$ cat src/rtl/sync_fifo.sv
// sync_fifo: synchronous FIFO with registered full/empty and flush
module sync_fifo #(
  parameter int WIDTH = 8,
  parameter int DEPTH = 8
) (
  input  logic             clk,
  input  logic             rst,
  input  logic             flush,
  input  logic             push,
  input  logic             pop,
  input  logic [WIDTH-1:0] wdata,
  output logic [WIDTH-1:0] rdata,
  output logic             full,
  output logic             empty
);
  localparam int AW = $clog2(DEPTH);
  logic [AW:0] wp, rp, wp_n, rp_n;
  logic [WIDTH-1:0] mem [DEPTH];
  logic wr, rd;
  assign wr = push && !full && !flush;
  assign rd = pop && !empty && !flush;
  assign wp_n = flush ? '0 : wr ? wp + 1'b1 : wp;
  assign rp_n = flush ? '0 : rd ? rp + 1'b1 : rp;
  assign rdata = mem[rp[AW-1:0]];
  always_ff @(posedge clk) begin
    if (rst) begin
      wp <= '0;
      rp <= '0;
      full <= 1'b0;
      empty <= 1'b1;
    end else begin
      wp <= wp_n;
      rp <= rp_n;
      full <= (wp_n[AW] != rp_n[AW]) && (wp_n[AW-1:0] == rp_n[AW-1:0]);
      empty <= wp_n == rp_n;
    end
  end
  always_ff @(posedge clk)
    if (wr) mem[wp[AW-1:0]] <= wdata;
endmodule

$ cat config.mk
export PLATFORM = asap7
export DESIGN_NAME = sync_fifo
export DESIGN_NICKNAME = d
export VERILOG_FILES = /design/src/rtl/sync_fifo.sv
export SDC_FILE = /design/constraint.sdc
export NUM_CORES = 1
export LEC_CHECK = 0
export BUFFER_PORTS_ARGS = -buffer_cell BUFx2_ASAP7_75t_R
export CORE_MARGIN = 0.5
export CORE_UTILIZATION = 61
export CORNER = BC
export DETAILED_ROUTE_END_ITERATION = 16
export PLACE_DENSITY = 0.82
export SYNTH_ARGS = -nofsm -noshare
export SYNTH_HDL_FRONTEND = slang
export SYNTH_SLANG_ARGS = --single-unit
$ cat constraint.sdc
# times in ps, capacitances in fF
create_clock -name clk -period 260 [get_ports clk]
set_input_delay 39 -clock clk [delete_from_list [all_inputs] [get_ports clk]]
set_output_delay 39 -clock clk [all_outputs]
set_load 2 [all_outputs]
==> metrics.yaml, run 1 <==
diodes: 0
critPathLaunchType: "flip-flop"
dieArea_sq_um: 105
design_power_total_mw: 0.992
drt-m2-wl_microns: 373
clockBufferDepth: 2
drt_iter0_drc: 67
p_per_area_nw_per_um2: 17600
ys_ff_latch: 74
seqCellArea_sq_um: 21.6
post-route-period-util: 0.971
skew_ps: 4.85
max_slew_margin: 0.772
grt_max_degree: 37
status: "finished, final reports clean"
drv_slew: 0
crit_type: "reg2out"
peakVddDrop_mv: 6.88
r2r_setup_slack_ps: 45
place_congestion: 0.530
synthToLayoutAreaGrowth_pct: 8.44
netlist_instances: 405
firstDrtPassIters: 3
cp_slowest_cell: "DFFHQNx2"
die_y_microns: 10.2
overflow: 0
io_pins: 23
finalSetupTns_ps: 0
drtAntennaViolNets: 0
grtUsageTotal: 0.114
clkTransAtPathRegs_ps: 31
fin_util: 0.669
setup_viol: 0
stdcell_count: 496
start_util: 0.617
core_area_sq_um: 84.3
m3_length_microns: 444
cap_violations: 0
routed_wl_microns: 906
syn_area_sq_um: 52.0
p_leak_nw: 37.3
dr_total_vias: 3349
fillers: 428
port_buffers: 22
yosysSeqAreaShare: 0.415
syn_area_per_cell_sq_um: 0.128
tritoncts: "done"
grt_pass1_wl_microns: 1450
drc: 0
period_needed_ps: 253
syn_nets: 418
crit_fanout: 18
rsz0062_at_grt: "false"
hpwlAfterDp_microns: 579
grt_pass1_vias: 3156
dr_wl_m4_microns: 66
synth_cell_types: 30
core.rowCount: 34
multi_input_area_sq_um: 26.5
arrival_ps: 214
timing.fmax_mhz: 3960
viasPerCell: 6.75
critPathCaptureType: "output pin"
tightest_slew_ps: 72.9
clock-sinks: 74
die_width_microns: 10.2
wl_per_cell_microns: 1.83
cts-root-buf: "BUFx2"
dpl.cell_count: 478
cp_cell_sequence: "BUFx4 > OA211x2 > OR3x1 > OA21x2 > BUFx2"
max_stage_delay_ps: 54
clkLatencyLatePin_ps: 48
cts_htree_levels: 3
ys.warnings.count: 1
hold_viol: 0
worst_hold_path_type: "in2reg"
cts_made_buffers: 9
cp.required_ps: 221
layout.nets: 436
layout-drive-gt1-share: 0.381
==> area by class of cell <==
cell class | count | share of cell area
clock buffer | 10 | 0.0194
inverter | 35 | 0.0287
multi-input combinational | 270 | 0.470
tap | 68 | 0.0352
timing repair buffer | 33 | 0.0499
clock inverter | 6 | 0.0134
sequential | 74 | 0.383
==> repair_timing <==
item / 4_1_cts / 5_1_grt
cloned: 0 / 1
endpoints found under the setup margin: 8 / 7
hold buffers: 0 / 0
gates resized for setup: 3 / 5
setup buffers: 1 / 0
==> final timing paths <==
kind / endpoint / depth (start not counted) / start
setup / recovery: rdata[6] / 5 / rp[1]
hold / removal: rp[3] / 2 / flush
setup reg to reg: full / 7 / rp[1]
hold reg to reg: mem[6][2] / 2 / mem[6][2]
==> metal layers <==
metal | global-route usage | vias up | part of all wire
M1 | - | 1379 | -
M2 | 0.260 | 1784 | 0.41
M3 | 0.232 | 157 | 0.49
M4 | 0.0309 | 29 | 0.073
M5 | 0.0308 | 0 | 0.023
M6 | 0 | 0 | 0
M7 | 0 | - | 0
==> worst max-delay path: cells and delay by family, from the launching register on <==
family / cells / cell delay [ps]
and+or+nand+nor: 1 / 20
DFF: 1 / 54
AOI/OAI and AO/OA: 2 / 43
buffers and inverters: 2 / 48
==> placed cells by master (no fill, tap or decap), types with 3 or more instances in the layout <==
master / count
OA211x2: 24
AO21x1: 31
OR2x2: 12
AND4x1: 3
OAI21x1: 9
NAND2x1: 75
DFFHQNx1: 72
NOR2x1: 24
OR3x1: 12
BUFx3: 7
INVx3: 3
INVx1: 31
BUFx2: 31
OA21x2: 59
XNOR2x2: 5
OR4x1: 4
INVx2: 3
==> per-stage QoR <==
step | hold WS [ps] | instance area (sq um) | setup WS, ps
finish | 6.89 | 56.4 | 7.49
global route | 5.14 | 56.4 | 0.687
CTS | 7.19 | 56.2 | 1.49
detailed placement | 43.7 | 54.2 | 36.4
global placement | 44.0 | 54.2 | 38.1
floorplan | 42.6 | 52.0 | 53.8
==> registers in the layout (all words and copies together) (netlist names) <==
signal  cells
mem        64
rp          4
wp          4
full        1
empty       1
==> cell usage after synthesis, drive strengths merged <==
cell	number	area [sq um]
AND2	1	0.0875
AND3	2	0.190
AND4	3	0.306
AND5	1	0.292
AO21	32	2.81
AOI21	1	0.117
BUF	26	2.30
DFFHQN	74	21.6
INV	35	1.60
NAND2	75	6.56
NAND3	1	0.160
NOR2	25	2.25
NOR3	1	0.160
OA21	59	6.02
OA211	24	2.80
OA22	1	0.146
OAI21	9	1.05
OR2	12	1.05
OR3	12	1.05
OR4	5	0.525
XNOR2	5	0.802
XOR2	1	0.160
==> cell families (layout without fill, tap and decap cells) <==
family | count (synthesis) | in the layout | share of synthesized area
simple gates | 138 | 138 | 0.243
compound gates | 126 | 126 | 0.249
flops | 74 | 74 | 0.415
buf+inv | 61 | 84 | 0.0751
xor+xnor | 6 | 6 | 0.0185
==> report_power, final <==
group,internal (mW),switching [mW]
clock network,0.115,0.173
logic,0.112,0.0705
registers,0.488,0.0328
No activity file was read; power rests on OpenSTA's default activity.
==> run 2, diff against run 1 <==
--- a/config.mk
+++ b/config.mk
@@ -6,11 +6,14 @@
 export NUM_CORES = 1
 export LEC_CHECK = 0
 export BUFFER_PORTS_ARGS = -buffer_cell BUFx2_ASAP7_75t_R
+export CELL_PAD_IN_SITES_DETAIL_PLACEMENT = 1
+export CELL_PAD_IN_SITES_GLOBAL_PLACEMENT = 1
 export CORE_MARGIN = 0.5
-export CORE_UTILIZATION = 61
+export CORE_UTILIZATION = 49
 export CORNER = BC
 export DETAILED_ROUTE_END_ITERATION = 16
-export PLACE_DENSITY = 0.82
+export PLACE_DENSITY_LB_ADDON = 0.1
+export SLEW_MARGIN = 30
 export SYNTH_ARGS = -nofsm -noshare
 export SYNTH_HDL_FRONTEND = slang
 export SYNTH_SLANG_ARGS = --single-unit
==> run 2 against run 1 <==
- global-route usage is 1.0 points lower
- via count is 2.1% higher
- critical endpoint is now rdata[0]
- routed wire length is 12% higher
- cell count is 1.2% higher
- non-clock buffer count is 1 lower
- critical path depth is 1 higher
==> metrics.yaml, run 2 (synthesis gave the netlist of run 1 again) <==
status: "finished, final reports clean"
tightest_slew_ps: 76.1
hold_viol: 0
clkTransAtPathRegs_ps: 25
firstDrtPassIters: 3
worst_hold_path_type: "in2reg"
layout.nets: 435
final_cell_mix: "NAND2x1 (75), DFFHQNx1 (73), OA21x2 (59), BUFx2 (33)"
routed_wl_microns: 1020
place_area_sq_um: 54.4
drtAntennaViolNets: 0
critPathCaptureType: "output pin"
p_per_area_nw_per_um2: 17300
clock-sinks: 74
io_pins: 23
period_needed_ps: 255
core.rowCount: 38
power_frac_seq: 0.537
p_int_mw: 0.718
clockBufferDepth: 2
place_congestion: 0.512
cp_cell_sequence: "BUFx10 > NAND2x1 > OA211x2 > AO21x1 > OA21x2 > BUFx2"
drt_iter0_drc: 42
tritoncts: "done"
cts-root-buf: "BUFx2"
cp.required_ps: 221
dr_total_vias: 3421
core_area_sq_um: 105
finalSetupTns_ps: 0
die_y_microns: 11.3
dpl.cell_count: 486
cp_slowest_cell: "DFFHQNx2"
peakVddDrop_mv: 5.79
drv_slew: 0
r2r_setup_slack_ps: 62
skew_ps: 4.13
grt_pass1_vias: 3259
drt-m2-wl_microns: 436
die_width_microns: 11.3
largest_register_ffs: 64
crit_buf_inv: 2
layout-drive-gt1-share: 0.376
sw_frac_of_total: 0.259
design_power_total_mw: 0.969
p_clk_frac: 0.275
netSwitchingPower_mw: 0.251
post-route-period-util: 0.981
viasPerCell: 6.81
timing.fmax_mhz: 3920
grt_max_degree: 33
comb_power_share: 0.188
m3_length_microns: 485
cts_htree_levels: 3
critPathLaunchType: "flip-flop"
crit_family: "compound AO/OA/AOI/OAI gates"
cts_made_buffers: 9
start_util: 0.494
max_stage_delay_ps: 53
layout_commonest_cell: "NAND2x1"
overflow: 0
synthToLayoutAreaGrowth_pct: 7.85
port_buffers: 22
grtUsageTotal: 0.104
holdWs_ps: 10.7
dr_wl_m4_microns: 61
hpwlAfterDp_microns: 673
drc: 0
dieArea_sq_um: 128
setup_viol: 0
arrival_ps: 216
rsz0062_at_grt: "true"
diodes: 0
grt_pass1_wl_microns: 1610
stdcell_count: 502
crit_type: "reg2out"
crit_fanout: 32
p_leak_nw: 36.8
finalInstanceArea_sq_um: 56.1
max_slew_margin: 0.762
wl_per_cell_microns: 2.02
clkLatencyLatePin_ps: 47
cap_violations: 0
-- run 2: final timing paths --
check                   end      start  depth (start not counted)
hold reg to reg   mem[6][0]  mem[6][0]                          2
hold / removal        rp[3]      flush                          2
setup / recovery   rdata[0]      rp[1]                          6
setup reg to reg       full      rp[1]                          6
-- run 2: repair_timing --
item                                    CTS  global route
gates resized for setup                   6             3
setup buffers                             0             1
hold buffers                              0             0
endpoints found under the setup margin    7             8
-- run 2: worst reg2reg max path: cells and delay by family, from the launching register on --
family,cells,stage delay (ps)
DFF,1,54
buffers and inverters,1,24
and+or+nand+nor,4,92
xor gates and xnor gates,1,22
-- run 2: layer usage --
layer  GRT usage  vias to the layer above  part of all wire
M1             -                     1376                 -
M2         0.241                     1890              0.43
M6             0                        0                 0
M5        0.0364                        0             0.032
M7             0                        -                 0
M4        0.0294                       30             0.060
M3         0.203                      125              0.48
-- run 2: power groups by stage --
stage / clock network, mW / registers, mW / logic, mW
2_1_floorplan: 0 / 0.534 / 0.155
4_1_cts: 0.270 / 0.521 / 0.183
3_5_place_dp: 0 / 0.537 / 0.182
6_report: 0.266 / 0.520 / 0.182
3_3_place_gp: 0 / 0.537 / 0.181
5_1_grt: 0.283 / 0.523 / 0.192
-- run 2: area by class of cell --
type | count | area, sq um
fillers | 721 | 49.2
multi-input cells | 270 | 26.5
flip-flops and latches | 74 | 21.6
repair buffers | 32 | 2.68
well taps | 76 | 2.22
inverters | 35 | 1.62
clock buffers | 14 | 1.39
clock inverters | 1 | 0.0729
-- run 2: stage by stage --
step | setup slack (ps) | util
global placement | 48.4 | 0.517
detailed placement | 42.5 | 0.517
finish | 5.03 | 0.533
CTS | 1.97 | 0.531
floorplan | 53.8 | -
global route | -3.05 | 0.533
